## config.mk

```make
export PLATFORM = ihp-sg13g2
export DESIGN_NAME = edac_err_monitor
export DESIGN_NICKNAME = d
export VERILOG_FILES = /design/src/rtl/edac_pkg.sv /design/src/rtl/edac_log_fifo.sv /design/src/rtl/edac_err_monitor.sv
export SDC_FILE = /design/constraint.sdc
export NUM_CORES = 1
export LEC_CHECK = 0
export BUFFER_PORTS_ARGS = -buffer_cell sg13g2_buf_2
export CAP_MARGIN = 20
export CORE_MARGIN = 18
export CORE_UTILIZATION = 25
export CTS_BUF_LIST = sg13g2_buf_2 sg13g2_buf_4 sg13g2_buf_8
export DETAILED_ROUTE_END_ITERATION = 12
export GPL_TIMING_DRIVEN = 0
export HOLD_SLACK_MARGIN = 0.05
export PLACE_DENSITY_LB_ADDON = 0.2
export REMOVE_ABC_BUFFERS = 1
export SLEW_MARGIN = 20
export SYNTH_ARGS = -nofsm -noshare
export SYNTH_HDL_FRONTEND = slang
export SYNTH_SLANG_ARGS = --single-unit
```

## constraint.sdc

```tcl
create_clock -name clk -period 1.78 [get_ports clk]
set_clock_uncertainty 0.1 [all_clocks]
set_input_delay 0.178 -clock clk [delete_from_list [all_inputs] [get_ports clk]]
set_output_delay 0.178 -clock clk [all_outputs]
set_load 0.05 [all_outputs]
```

## src/rtl/edac_pkg.sv

```systemverilog
// Shared definitions for the EDAC error monitor: alert FSM state encoding,
// event-type tags stored in the log MSB, and the log entry width helper.
// No logic; imported by edac_err_monitor and its sub-module.
package edac_pkg;

  typedef enum logic [1:0] {
    ST_IDLE  = 2'd0,
    ST_ALERT = 2'd1,
    ST_FATAL = 2'd2
  } state_e;

  localparam logic EVT_SEC = 1'b0;
  localparam logic EVT_DED = 1'b1;

  // Log entry = {type, data}
  function automatic int log_width(input int data_bits);
    return data_bits + 1;
  endfunction

endpackage

```

## src/rtl/edac_log_fifo.sv

```systemverilog
// Purpose: first-word-fall-through synchronous FIFO for the error event log.
// Latency: a push is visible at rd_dat_o the cycle after it is accepted; head shows continuously.
// Backpressure: push on full is refused unless a pop happens in the same cycle; pop on empty is ignored.
// Ports: clk_i/rst_ni clock and async active-low reset; flush_i empties the FIFO (wins over push/pop);
//        push_i/push_dat_i write side; pop_i removes head; rd_dat_o head entry (0 when empty);
//        full_o/empty_o occupancy flags.
module edac_log_fifo #(
  parameter int WIDTH = 9,
  parameter int DEPTH = 4
) (
  input  logic             clk_i,
  input  logic             rst_ni,
  input  logic             flush_i,
  input  logic             push_i,
  input  logic [WIDTH-1:0] push_dat_i,
  input  logic             pop_i,
  output logic [WIDTH-1:0] rd_dat_o,
  output logic             full_o,
  output logic             empty_o
);

  localparam int AW = (DEPTH > 1) ? $clog2(DEPTH) : 1;
  localparam logic [AW:0] DEPTH_C = (AW + 1)'(DEPTH);

  logic [WIDTH-1:0] mem_q [DEPTH];
  logic [AW-1:0]    wr_ptr_q, rd_ptr_q;
  logic [AW:0]      cnt_q;
  logic             do_push, do_pop;

  assign empty_o = (cnt_q == '0);
  assign full_o  = (cnt_q == DEPTH_C);
  assign do_pop  = pop_i && !empty_o;
  // A pop frees the slot a same-cycle push needs, so full does not block it.
  assign do_push = push_i && (!full_o || do_pop);

  // Stale storage is hidden so an empty log always reads as zero.
  assign rd_dat_o = empty_o ? '0 : mem_q[rd_ptr_q];

  // Pointers wrap naturally because DEPTH is a power of two.
  always_ff @(posedge clk_i or negedge rst_ni) begin
    if (!rst_ni) begin
      wr_ptr_q <= '0;
      rd_ptr_q <= '0;
      cnt_q    <= '0;
    end else if (flush_i) begin
      wr_ptr_q <= '0;
      rd_ptr_q <= '0;
      cnt_q    <= '0;
    end else begin
      if (do_push) wr_ptr_q <= wr_ptr_q + 1'b1;
      if (do_pop)  rd_ptr_q <= rd_ptr_q + 1'b1;
      case ({do_push, do_pop})
        2'b10:   cnt_q <= cnt_q + 1'b1;
        2'b01:   cnt_q <= cnt_q - 1'b1;
        default: cnt_q <= cnt_q;
      endcase
    end
  end

  always_ff @(posedge clk_i) begin
    if (do_push && !flush_i) mem_q[wr_ptr_q] <= push_dat_i;
  end

endmodule

```

## src/rtl/edac_err_monitor.sv

```systemverilog
// Purpose: counts SEC/DED events from the EDAC decoder, logs them, and raises alert/fatal interrupts.
// Latency: counters, FSM outputs and log head update one cycle after the sampled event.
// Backpressure: none upstream; events arriving with the log full are dropped and flagged in Log_ovf.
// Ports: clk/reset_b clock and async active-low reset; *_14p decoder data, flags and valid;
//        Irq_ack acknowledges ALERT; Clear resets counters/log/overflow/FSM; Log_rd_en pops the log;
//        Sec/Ded_count_15p saturating counts; Irq_15p/Fatal_15p interrupt state;
//        Log_rd_data/Log_empty/Log_full/Log_ovf event log interface.
module edac_err_monitor
  import edac_pkg::*;
#(
  parameter int DATA_BITS  = 8,
  parameter int CNT_BITS   = 8,
  parameter int LOG_DEPTH  = 4,
  parameter int SEC_THRESH = 16
) (
  input  logic                 clk,
  input  logic                 reset_b,
  input  logic [DATA_BITS-1:0] Data_in_14p,
  input  logic                 EDACerr1_14p,
  input  logic                 EDACerr2_14p,
  input  logic                 Data_valid_14p,
  input  logic                 Irq_ack,
  input  logic                 Clear,
  input  logic                 Log_rd_en,
  output logic [CNT_BITS-1:0]  Sec_count_15p,
  output logic [CNT_BITS-1:0]  Ded_count_15p,
  output logic                 Irq_15p,
  output logic                 Fatal_15p,
  output logic [DATA_BITS:0]   Log_rd_data,
  output logic                 Log_empty,
  output logic                 Log_full,
  output logic                 Log_ovf
);

  localparam int                  LOG_W   = log_width(DATA_BITS);
  localparam logic [CNT_BITS-1:0] CNT_MAX = '1;
  localparam logic [CNT_BITS-1:0] THRESH  = CNT_BITS'(SEC_THRESH);

  state_e              state_q, state_d;
  logic [CNT_BITS-1:0] sec_q, sec_d, ded_q, ded_d;
  logic [CNT_BITS-1:0] sec_inc, ded_inc;
  logic                ovf_q, ovf_d;
  logic                ev_sec, ev_ded, ev_any;
  logic                fifo_push, fifo_pop, fifo_full, fifo_empty;
  logic [LOG_W-1:0]    fifo_dat;

  // DED dominates when both flags are raised.
  assign ev_ded = Data_valid_14p && EDACerr2_14p;
  assign ev_sec = Data_valid_14p && EDACerr1_14p && !EDACerr2_14p;
  assign ev_any = ev_sec || ev_ded;

  assign sec_inc = (sec_q == CNT_MAX) ? sec_q : sec_q + 1'b1;
  assign ded_inc = (ded_q == CNT_MAX) ? ded_q : ded_q + 1'b1;

  // Clear also flushes the FIFO, so gating here just keeps intent explicit.
  assign fifo_push = ev_any && !Clear;
  assign fifo_pop  = Log_rd_en && !Clear;
  assign fifo_dat  = {(ev_ded ? EVT_DED : EVT_SEC), Data_in_14p};

  edac_log_fifo #(
    .WIDTH (LOG_W),
    .DEPTH (LOG_DEPTH)
  ) u_log (
    .clk_i      (clk),
    .rst_ni     (reset_b),
    .flush_i    (Clear),
    .push_i     (fifo_push),
    .push_dat_i (fifo_dat),
    .pop_i      (fifo_pop),
    .rd_dat_o   (Log_rd_data),
    .full_o     (fifo_full),
    .empty_o    (fifo_empty)
  );

  always_ff @(posedge clk or negedge reset_b) begin
    if (!reset_b) begin
      state_q <= ST_IDLE;
      sec_q   <= '0;
      ded_q   <= '0;
      ovf_q   <= 1'b0;
    end else begin
      state_q <= state_d;
      sec_q   <= sec_d;
      ded_q   <= ded_d;
      ovf_q   <= ovf_d;
    end
  end

  always_comb begin
    state_d   = state_q;
    sec_d     = sec_q;
    ded_d     = ded_q;
    ovf_d     = ovf_q;
    Irq_15p   = (state_q != ST_IDLE);
    Fatal_15p = (state_q == ST_FATAL);

    if (Clear) begin
      state_d = ST_IDLE;
      sec_d   = '0;
      ded_d   = '0;
      ovf_d   = 1'b0;
    end else begin
      if (ev_sec) sec_d = sec_inc;
      if (ev_ded) ded_d = ded_inc;
      // Full only drops the event when no same-cycle pop makes room.
      if (ev_any && fifo_full && !Log_rd_en) ovf_d = 1'b1;

      case (state_q)
        ST_IDLE: begin
          if (ev_ded) begin
            state_d = ST_FATAL;
          end else if (ev_sec && (sec_inc >= THRESH)) begin
            state_d = ST_ALERT;
          end
        end
        ST_ALERT: begin
          if (ev_ded) begin
            state_d = ST_FATAL;
          end else if (Irq_ack) begin
            // Restart the threshold window; a concurrent SEC is dropped from the count.
            state_d = ST_IDLE;
            sec_d   = '0;
          end
        end
        ST_FATAL: state_d = ST_FATAL;
        default:  state_d = ST_IDLE;
      endcase
    end
  end

  assign Sec_count_15p = sec_q;
  assign Ded_count_15p = ded_q;
  assign Log_empty     = fifo_empty;
  assign Log_full      = fifo_full;
  assign Log_ovf       = ovf_q;

endmodule

```

==> summary.md, run 1 <==
| Metric | Value |
|---|---|
| Sequential share of power | between 50% and 60% |
| Via count | roughly 2300 |
| I/O Buffers | 45 |
| Via/cell ratio | 5.94 |
| Clock power frac | approximately 30% |
| Max Buffers Root-to-Sink | 2 |
| WP data required | approximately 1.8 ns |
| Mean Syn Cell Area | roughly 20 µm² |
| Pint | 3040 µW |
| Logic gate share of total power | approximately a tenth |
| ANT cells | 0 |
| RR Endpoint | u_log.mem_q[3][4] |
| Nets | roughly 400 |
| Area growth syn-to-layout | 20.6% |
| Wire length of the first global-routing pass | ~17000 µm |
| Post-CTS Setup Bufs | 0 |
| Power per cell area | roughly 540 mW/mm² |
| Flop2flop setup slack | around 0.18 ns |
| CP Capture Type | register |
| FF+latch area | 0.00304 mm² |
| Critical path class | register to register |
| GRT Total Usage | between 4 and 5% |
| CP Launch Point | u_log.cnt_q[1] |
| Clock-pin slew on the worst setup and hold paths | about 0.03 ns |
| I/O pin count | 46 |
| Peak VDD IR | a little under 10000 µV |
| DRT iter0 DRCs | 80 |
| Leakage | 0.983 µW |
| Sw Share | between 15 and 20% |
| Post-DP HPWL | 8060 µm |
| Synthesized area | between 0.005 and 0.006 mm² |
| Seq/Total Area, Yosys | a little over half |
| Share of layout cells above drive strength 1 | between 10% and 20% |
| Gpl congestion | a little under 0.5 |
| Crit path DAT | between 1.5 and 2 ns |
| Max Cap Violations | 0 |
| Worst-path fanout max | 8 |
| Routed wl Metal3 | between 5000 and 6000 µm |
| Detail Route Antenna Nets | 0 |
| Commonest cells in the netlist | 62 x dfrbpq_1, 40 x mux2_1, 19 x nor3_1 |
| Setup crit end | u_log.mem_q[3][4] |
| P_sw | ~640 µW |
| Min-delay worst type | primary input to register |
| Max-fanout violation count | 1 |
| Cells after Synth | 275 |
| Max Fclk | about 630 MHz |
| Area of the multi-input gates | 0.00236 mm² |
| Top FF cell, synth | dfrbpq_1 |
| DR WL/cell | between 20 and 30 µm |
| Cts bufs inserted | 17 |
| Post-synth cell types | 31 |
| FF-to-FF path depth | 5 |
| Post-route clock period utilization | approximately nine tenths |
| Failing checks | max-fanout violations |
| CTS tree | done |
| DR pass1 iterations | 4 |
| Yosys warning total | 1 |
| Metal2 wire length | 5690 µm |
| FP Rows | 39 |
| CTS Root Cell | buf_8 |
| Initial core utilization | 25.5% |
| Critical path launch point type | register |
| Final Non-Filler Cells | approximately 380 |
| Sinks on Clock Net | 62 |
| Routed WL | 11000 µm |
| Num tapcells | 0 |
| Clk Latency, worst-skew pair | roughly 0.23 ns |
| Slew HR | between 80% and 90% |
| Slew Viols, Final | 0 |
| Drt drc | 0 |
| Largest net degree at the start of global routing | 17 |
| Total Power Consumption | approximately 3700 µW |
| Post-synth top area cell | dfrbpq_1 |
| RSZ-0062 raised after global routing | no |
| Min Tclk post-route | ~1.6 ns |
| Yosys reg bits | 62 |
| Fill cells | between 1000 and 1500 |
| Final Instance Area | 0.00678 mm² |
| Worst R2R Start | u_log.cnt_q[1] |
| Final Hold Viols | 0 |
| Die Y | between 150 and 200 µm |
| Top cell type's share of synthesized area | a little over half |
| Status | finished with violations |
| Initial antenna violation count | 0 |
| H-tree depth | 4 |
| Count leader, synth | dfrbpq_1 |
| Vias in the first global route | roughly 2500 |
| Full die area | 0.0346 mm² |
| GRT overflow | 0 |
| Die width | ~190 µm |
| Top post-synthesis cells by area | dfrbpq_1 54%, mux2_1 13%, mux4_1 6.1%, nor3_1 3.1%, a21oi_1 2.9% |
| Setup violations, final | 0 |
| Placed cells | 360 |
| DP Area | about 0.0063 mm² |
| Measured slew at the worst slew-check pin | ~0.37 ns |
| Metal4 wire length | 24 µm |
| Core area | 0.0220 mm² |
[power by group through the flow]
| stage | clock network, µW | logic (µW) | registers, µW |
|---|---|---|---|
| 3_3_place_gp | 0 | 362 | 2220 |
| 6_report | 1100 | 385 | 2200 |
| 3_5_place_dp | 0 | 381 | 2210 |
| 5_1_grt | 1190 | 419 | 2210 |
| 2_1_floorplan | 0 | 271 | 2200 |
| 4_1_cts | 1130 | 386 | 2200 |
[timing repair]
| item | CTS | global route |
|---|---|---|
| cloned | 0 | 0 |
| endpoints found under the setup margin | 1 | 8 |
| hold buffers | 0 | 4 |
| pin swaps | 0 | 0 |
| gates resized for setup | 1 | 1 |
| hold endpoints to repair | 0 | 6 |
[cell families (layout without fill, tap and decap cells)]
group | Yosys count | after routing | share of synthesized area, %
AND/OR/NAND/NOR | 99 | 99 | 16.7
flip-flops | 62 | 62 | 54.0
multiplexers | 49 | 49 | 19.0
buffers and inverters | 30 | 103 | 3.91
AO/OA/AOI/OAI | 28 | 28 | 4.65
XOR/XNOR | 6 | 6 | 1.55
other | 1 | 36 | 0.129
[registers in the layout, summed over array words and instances, names as in the netlist]
signal / cells
Ded_count_15p: 8
u_log.wr_ptr_q: 2
Sec_count_15p: 8
u_log.mem_q: 36
Log_ovf: 1
u_log.cnt_q: 3
u_log.rd_ptr_q: 2
state_q: 2
[cell type report]
cell class | count | share of cell area [%]
Inverter | 12 | 0.964
Clock buffer | 17 | 5.92
Clock inverter | 2 | 0.161
Sequential cell | 62 | 44.8
Tie cell | 36 | 3.86
Timing Repair Buffer | 72 | 9.50
Multi-Input combinational cell | 182 | 34.8
[critical path, cell delays in order (launching register included)]
cell and delay, ns:
dfrbpq_1 0.19, buf_1 0.18, nor4_2 0.11, nor4_1 0.31, buf_1 0.35, mux2_1 0.23
[cell usage in the layout (no fill, tap or decap), types with 6 or more instances in the layout]
cell       n
o21ai_1    8
dfrbpq_1  62
buf_1     21
nor2b_1   14
inv_1     14
nor3_1    19
a21oi_1   18
buf_2     47
buf_8     17
nand2_1   10
nor2_1    18
mux2_1    40
and4_1     6
mux4_1     9
and2_1     7
tiehi     36
[worst min path at each step]
stage	startpoint	end	slack [ns]	cells past startpoint
floorplan	Clear	Ded_count_15p[3]	0.13	1
global placement	state_q[1]	state_q[0]	0.18	1
detailed placement	state_q[1]	state_q[0]	0.18	1
CTS	Data_in_14p[1]	u_log.mem_q[1][1]	0.05	2
global route	Data_in_14p[3]	u_log.mem_q[3][3]	0.05	2
finish	Data_in_14p[2]	u_log.mem_q[3][2]	0.07	2
[per-layer routing]
layer / up-vias / global-route usage, % / part of all wire [%]
Metal1: 1209 / - / -
Metal2: 1055 / 10.7 / 52
Metal3: 12 / 7.74 / 48
Metal4: 0 / 0 / 0.22
Metal5: - / 0 / 0
[metrics by stage]
step	hold WS, ns	util (%)	setup slack (ns)	TNS, ns
floorplan	0.131	-	-0.0233	-0.210
global placement	0.180	27.9	-0.506	-9.04
detailed placement	0.184	28.6	-0.0719	-0.754
CTS	0.0525	30.5	0.116	0
global route	0.0548	30.8	0.0258	0
finish	0.0713	30.8	0.182	0
Note: power is estimated with default switching activity, not from simulation.
==> run 2, diff against run 1 <==
--- a/config.mk
+++ b/config.mk
@@ -12,8 +12,9 @@
 export CTS_BUF_LIST = sg13g2_buf_2 sg13g2_buf_4 sg13g2_buf_8
 export DETAILED_ROUTE_END_ITERATION = 12
 export GPL_TIMING_DRIVEN = 0
-export HOLD_SLACK_MARGIN = 0.05
+export HOLD_SLACK_MARGIN = 0.08
 export PLACE_DENSITY_LB_ADDON = 0.2
+export RECOVER_POWER = 25
 export REMOVE_ABC_BUFFERS = 1
 export SLEW_MARGIN = 20
 export SYNTH_ARGS = -nofsm -noshare
==> run 2 against run 1 <==
  * The flow still finishes with violations (max-fanout violations)
  * First-iteration DRC count up 11%
  * Fmax about the same
  * Cell area up 1.1%
  * Global-route usage barely moved
  * Hold slack better by 0.057 ns
  * Worst setup slack worse by 0.00053 ns
  * Final cell count grew 1.3%
  * Via count is 1.4% higher
==> summary.md, run 2 (synthesis gave the netlist of run 1 again) <==
| Metric | Value |
|---|---|
| CTS tree | done |
| Full die area | between 0.03 and 0.04 mm² |
| Post-route clock period utilization | between 80% and 90% |
| Final Instance Area | between 0.006 and 0.007 mm² |
| Max-fanout violation count | 1 |
| Slew HR | 85.6% |
| Post-DP HPWL | 8060 µm |
| Peak VDD IR | approximately 10000 µV |
| Largest net degree at the start of global routing | 17 |
| CP Capture Type | register |
| CTS Root Cell | buf_8 |
| Critical path class | register to register |
| Fill cells | approximately 1500 |
| Max Buffers Root-to-Sink | 2 |
| Cts bufs inserted | 17 |
| Die Y | 186 µm |
| Area of the multi-input gates | 0.00236 mm² |
| Hold Startpoint | Clear |
| Gpl congestion | 0.490 |
| Critical path launch point type | register |
| Sinks on Clock Net | between 60 and 70 |
| Core Util, Final | between 30% and 40% |
| Via count | about 2300 |
| DP Area | ~0.0063 mm² |
| Area growth syn-to-layout | 21.9% |
| Initial core utilization | roughly a quarter |
| Detail Route Antenna Nets | 0 |
| Power per cell area | 538 mW/mm² |
| Via/cell ratio | ~6.0 |
| Max Fclk | about 630 MHz |
| Worst R2R Start | u_log.cnt_q[1] |
| PnR worst setup slack | 0.181 ns |
| Vias in the first global route | between 2000 and 3000 |
| GRT overflow | 0 |
| RSZ-0062 raised after global routing | no |
| GRT Total Usage | under 10% |
| WP data required | ~1.8 ns |
| Commonest non-fill, non-tap cells in the layout | 62 x dfrbpq_1, 43 x buf_2, 40 x mux2_1 |
| Worst path cell trace | buf_1 -> nor4_2 -> nor4_1 -> buf_1 -> mux2_1 |
| Num tapcells | 0 |
| ANT cells | 0 |
| DR pass1 iterations | 4 |
| Setup violations, final | 0 |
| DRT iter0 DRCs | 89 |
| Worst path slowest cell | buf_1 |
| Initial antenna violation count | 0 |
| Largest Register | u_log.mem_q |
| Slew Viols, Final | 0 |
| I/O Buffers | 45 |
| H-tree depth | 4 |
| DR WL/cell | roughly 28 µm |
| CP Launch Point | u_log.cnt_q[1] |
| Nets | a little over 400 |
| Measured slew at the worst slew-check pin | about 0.36 ns |
| CP top delay family | buffers and inverters |
| Status | finished with violations |
| Drt drc | 0 |
| Setup WS pre-CTS | -0.0719 ns |
| Crit path largest cell delay | around 0.35 ns |
| Min Tclk post-route | between 1.5 and 2 ns |
| Post-CTS Setup Bufs | 0 |
| Final Hold Viols | 0 |
| Max Cap Violations | 0 |
| I/O pin count | 46 |
| Bufs and invs on worst path | 2 |
| Total Power Consumption | around 3700 µW |
| Clock-pin slew on the worst setup and hold paths | about 0.030 ns |
| Core area | between 0.02 and 0.025 mm² |
| Crit path DAT | ~1.6 ns |
| Wire length of the first global-routing pass | 17200 µm |
| Critical path's most frequent cell | buf_1 |
| Routed WL | between 10000 and 15000 µm |
| Min-delay worst type | primary input to register |
| Share of layout cells above drive strength 1 | roughly 16% |
| FP Rows | 39 |
| Leakage | 0.979 µW |
| Clk Latency, worst-skew pair | 0.23 ns |
| FF+latch area | roughly 0.003 mm² |
| Setup TNS | 0 ns |
| Most common cell after layout, fill and taps aside | dfrbpq_1 |
| Failing checks | max-fanout violations |
| Number of flip-flops in the largest register | 36 |
| Worst-path fanout max | 8 |
| Die width | between 150 and 200 µm |
[run 2: cell types whose count changed in the layout (fill, tap and decap cells not counted), sizes merged]
cell | previous run | this run
dlygate4sd3 | 4 | 9
[run 2: metal layers]
metal / share of wire, % / track usage (%) / routed length (µm) / up-vias
Metal5: 0.027 / 0 / 3 / -
Metal2: 51 / 10.7 / 5630 / 1054
Metal1: - / - / - / 1221
Metal3: 48 / 7.80 / 5240 / 32
Metal4: 0.75 / 0 / 82 / 2
[run 2: final cells by class]
cell class | count | area share, %
clock inverter | 2 | 0.159
multi-input combinational | 182 | 34.4
sequential | 62 | 44.3
tie | 36 | 3.81
inverter | 12 | 0.953
timing repair buffer | 77 | 10.5
clock buffer | 17 | 5.85
[run 2: report_power, final]
group	total (µW)	internal [µW]	switching (µW)
Combinational	391	220	171
Clock	1100	696	402
Sequential	2200	2130	65.5
Total	3690	3050	639
[run 2: per-stage QoR]
step / hold WS [ns] / cells
6_report: 0.128 / 388
5_1_grt: 0.144 / 388
4_1_cts: 0.128 / 388
3_5_place_dp: 0.184 / 360
3_3_place_gp: 0.180 / 337
2_1_floorplan: 0.131 / 292
[run 2: final timing paths]
kind                                     endpoint  slack [ns]  cells past startpoint
worst max-delay path            u_log.mem_q[3][4]        0.18                      5
worst min register to register            Log_ovf        0.19                      2
worst min-delay path             Ded_count_15p[3]        0.13                      3
min in group asynchronous       u_log.wr_ptr_q[1]        0.29                      2
worst max register to register  u_log.mem_q[3][4]        0.18                      5
max in group asynchronous        Sec_count_15p[0]        0.98                      3
[run 2: tightest hold or removal path: cells and delay by family]
family / cells / cell delay, ns
buffers and inverters: 2 / 0.19
AO/OA/AOI/OAI: 1 / 0.05
[run 2: timing repair]
item / 4_1_cts / 5_1_grt
hold buffers: 9 / 0
endpoints found under the hold margin: 33 / 0
cloned: 0 / 0
endpoints found under the setup margin: 1 / 8
gates resized for setup: 1 / 1
==> run 3, diff against run 2 <==
--- a/config.mk
+++ b/config.mk
@@ -7,13 +7,15 @@
 export LEC_CHECK = 0
 export BUFFER_PORTS_ARGS = -buffer_cell sg13g2_buf_2
 export CAP_MARGIN = 20
+export CELL_PAD_IN_SITES_DETAIL_PLACEMENT = 0
+export CELL_PAD_IN_SITES_GLOBAL_PLACEMENT = 1
 export CORE_MARGIN = 18
 export CORE_UTILIZATION = 25
 export CTS_BUF_LIST = sg13g2_buf_2 sg13g2_buf_4 sg13g2_buf_8
 export DETAILED_ROUTE_END_ITERATION = 12
 export GPL_TIMING_DRIVEN = 0
 export HOLD_SLACK_MARGIN = 0.08
-export PLACE_DENSITY_LB_ADDON = 0.2
+export PLACE_DENSITY_LB_ADDON = 0.1
 export RECOVER_POWER = 25
 export REMOVE_ABC_BUFFERS = 1
 export SLEW_MARGIN = 20
==> constraint.sdc (replaced) <==
create_clock -name clk -period 1.61 [get_ports clk]
set_clock_uncertainty 0.1 [all_clocks]
set_input_delay 0.161 -clock clk [delete_from_list [all_inputs] [get_ports clk]]
set_output_delay 0.161 -clock clk [all_outputs]
set_load 0.05 [all_outputs]
==> run 3 against run 2 <==
  * The run still ends with max-fanout violations unresolved
  * Clock power increased by 11%
  * Hold slack improved by 0.0049 ns
  * Sequential power up 10%
  * Critical path depth down 1
  * Power is 11% higher
  * Count of clock-buffer cells in the layout did not move
  * Sequential share of layout area shrank 0.30 points
  * Combinational power rose by 12%
  * Core utilization is 0.21 points higher
  * Final cell count did not move
  * Worst setup slack worse by 0.026 ns
  * Cell area increased by 0.69%
  * Largest cell class unchanged
==> summary.md, run 3 (synthesis gave the netlist of run 1 again) <==
| Metric | Value |
|---|---|
| Via count | 2324 |
| Status | finished with violations |
| Routed WL | about 11000 µm |
| Slew Viols, Final | 0 |
| Wire length of the first global-routing pass | about 18000 µm |
| Gpl congestion | roughly 0.5 |
| Num tapcells | 0 |
| Initial core utilization | roughly 26% |
| WP data required | about 1.4 ns |
| Sequential share of power | between 50% and 60% |
| Post-CTS Setup Bufs | 0 |
| Vias in the first global route | 2571 |
| Sw Share | between 10% and 20% |
| Via/cell ratio | around 6 |
| Sinks on Clock Net | 62 |
| Fill cells | between 1000 and 1500 |
| RSZ-0062 raised after global routing | no |
| ANT cells | 0 |
| DRT iter0 DRCs | 76 |
| Nets | ~400 |
| Slew HR | 88.1% |
| Leakage | between 0.9 and 1 µW |
| Flop2flop setup slack | roughly 0.17 ns |
| Worst R2R Start | u_log.cnt_q[1] |
| CTS tree | done |
| Most common cell after layout, fill and taps aside | dfrbpq_1 |
| Drt drc | 0 |
| Area growth syn-to-layout | 22.7% |
| Pint | around 3400 µW |
| Post-route clock period utilization | 90.3% |
| Metal2 wire length | roughly 6000 µm |
| Setup WS pre-CTS | -0.153 ns |
| Share of layout cells above drive strength 1 | roughly 18% |
| Cts bufs inserted | 17 |
| Clk Latency, worst-skew pair | about 0.23 ns |
| Logic gate share of total power | approximately a tenth |
| Critical path class | register to output pin |
| Final Hold Viols | 0 |
| Crit path DAT | roughly 1.2 ns |
| Number of flip-flops in the largest register | 36 |
| CP Capture Type | output pin |
| Post-DP HPWL | 8420 µm |
| Detail Route Antenna Nets | 0 |
| I/O pin count | 46 |
| Routed wl Metal3 | 5410 µm |
| Failing checks | max-fanout violations |
| Largest Register | u_log.mem_q |
| Max Cap Violations | 0 |
| FF+latch area | between 0.003 and 0.004 mm² |
| Hold Path Depth | 3 |
| GRT overflow | 0 |
| Commonest non-fill, non-tap cells in the layout | 62 x dfrbpq_1, 46 x buf_2, 40 x mux2_1 |
| H-tree depth | 4 |
| Metal4 wire length | 31 µm |
| Core area | between 0.02 and 0.025 mm² |
| Initial antenna violation count | 0 |
| P_sw | slightly above 700 µW |
| Max-fanout violation count | 1 |
| PnR worst setup slack | about 0.16 ns |
| Min-delay worst type | primary input to register |
| Worst-path fanout max | 8 |
| Hold endpoint | Ded_count_15p[7] |
| Largest net degree at the start of global routing | 17 |
| Clock-pin slew on the worst setup and hold paths | roughly 0.03 ns |
| Peak VDD IR | about 6600 µV |
| CTS Root Cell | buf_8 |
| Die Y | ~190 µm |
| Core Util, Final | between 30% and 40% |
| RR Endpoint | u_log.mem_q[1][0] |
| FP Rows | 39 |
| Max Buffers Root-to-Sink | 2 |
| Measured slew at the worst slew-check pin | roughly 0.30 ns |
| GRT Total Usage | approximately 4.8% |
| FF-to-FF path depth | 6 |
| Hold Startpoint | Clear |
| Die width | approximately 190 µm |
| I/O Buffers | 45 |
| Min Tclk post-route | about 1.5 ns |
| Area of the multi-input gates | about 0.0024 mm² |
| Max Fclk | between 600 and 700 MHz |
| Power per cell area | just under 600 mW/mm² |
| DR WL/cell | 29.4 µm |
| Setup violations, final | 0 |
| Clock power frac | between 20% and 30% |
| Full die area | roughly 0.035 mm² |
| Setup TNS | 0 ns |
| Critical path launch point type | register |
| DR pass1 iterations | 4 |
run 3: cell count changes in the layout (fill, tap and decap cells not counted):
cell    change
buf_1       -4
buf_2       +3
buf_8       +1
nor2_1      -1
nor2_2      +1
nor4_1      -2
nor4_2      +2
run 3: repair_timing:
action                                 CTS  global route
endpoints found under the hold margin   33             0
resized for setup                        6             5
hold buffers                             9             0
setup endpoints to repair               34            36
run 3: per-layer routing:
layer   part of all wire, %  global-route usage [%]
Metal3                   47                    8.37
Metal2                   52                    11.2
Metal4                 0.27                       0
Metal5                    0                       0
run 3: area by class of cell:
type                    count  area share (%)
tie cells                  36            3.79
clock inverters             2           0.158
clock buffers              17            5.81
repair buffers             77            10.7
inverters                  12           0.947
multi-input cells         182            34.5
flip-flops and latches     62            44.0
run 3: critical path, cell delays in order (launching register included):
cell	delay, ns
dfrbpq_1	0.34
buf_8	0.18
mux4_1	0.24
nor2b_1	0.08
buf_2	0.14
run 3: worst max-delay path by stage:
stage                 startpoint                 to  slack (ns)  cells after the start
2_1_floorplan     u_log.cnt_q[1]     Log_rd_data[0]       -0.18                      2
3_3_place_gp        EDACerr2_14p  u_log.mem_q[2][7]       -0.70                      4
3_5_place_dp               Clear  u_log.mem_q[2][0]       -0.15                      6
4_1_cts        u_log.rd_ptr_q[0]     Log_rd_data[8]       0.002                      4
5_1_grt         Sec_count_15p[1]   Sec_count_15p[4]       0.002                      4
6_report       u_log.rd_ptr_q[0]     Log_rd_data[0]        0.16                      4
run 3: power by group through the flow:
stage	clock network, µW	logic (µW)	registers, µW
after floorplan	0	300	2440
after global placement	0	404	2460
after detailed placement	0	425	2450
after CTS	1250	444	2430
after global routing	1330	478	2450
final	1220	438	2430
run 3: per-stage QoR:
| step | power, µW | hold slack [ns] | instances | area, µm² |
|---|---|---|---|---|
| detailed placement | 2880 | 0.186 | 360 | 6300 |
| global route | 4250 | 0.151 | 388 | 6900 |
| floorplan | 2740 | 0.114 | 292 | 5720 |
| CTS | 4130 | 0.137 | 388 | 6870 |
| global placement | 2860 | 0.192 | 337 | 6130 |
| finish | 4090 | 0.133 | 388 | 6900 |
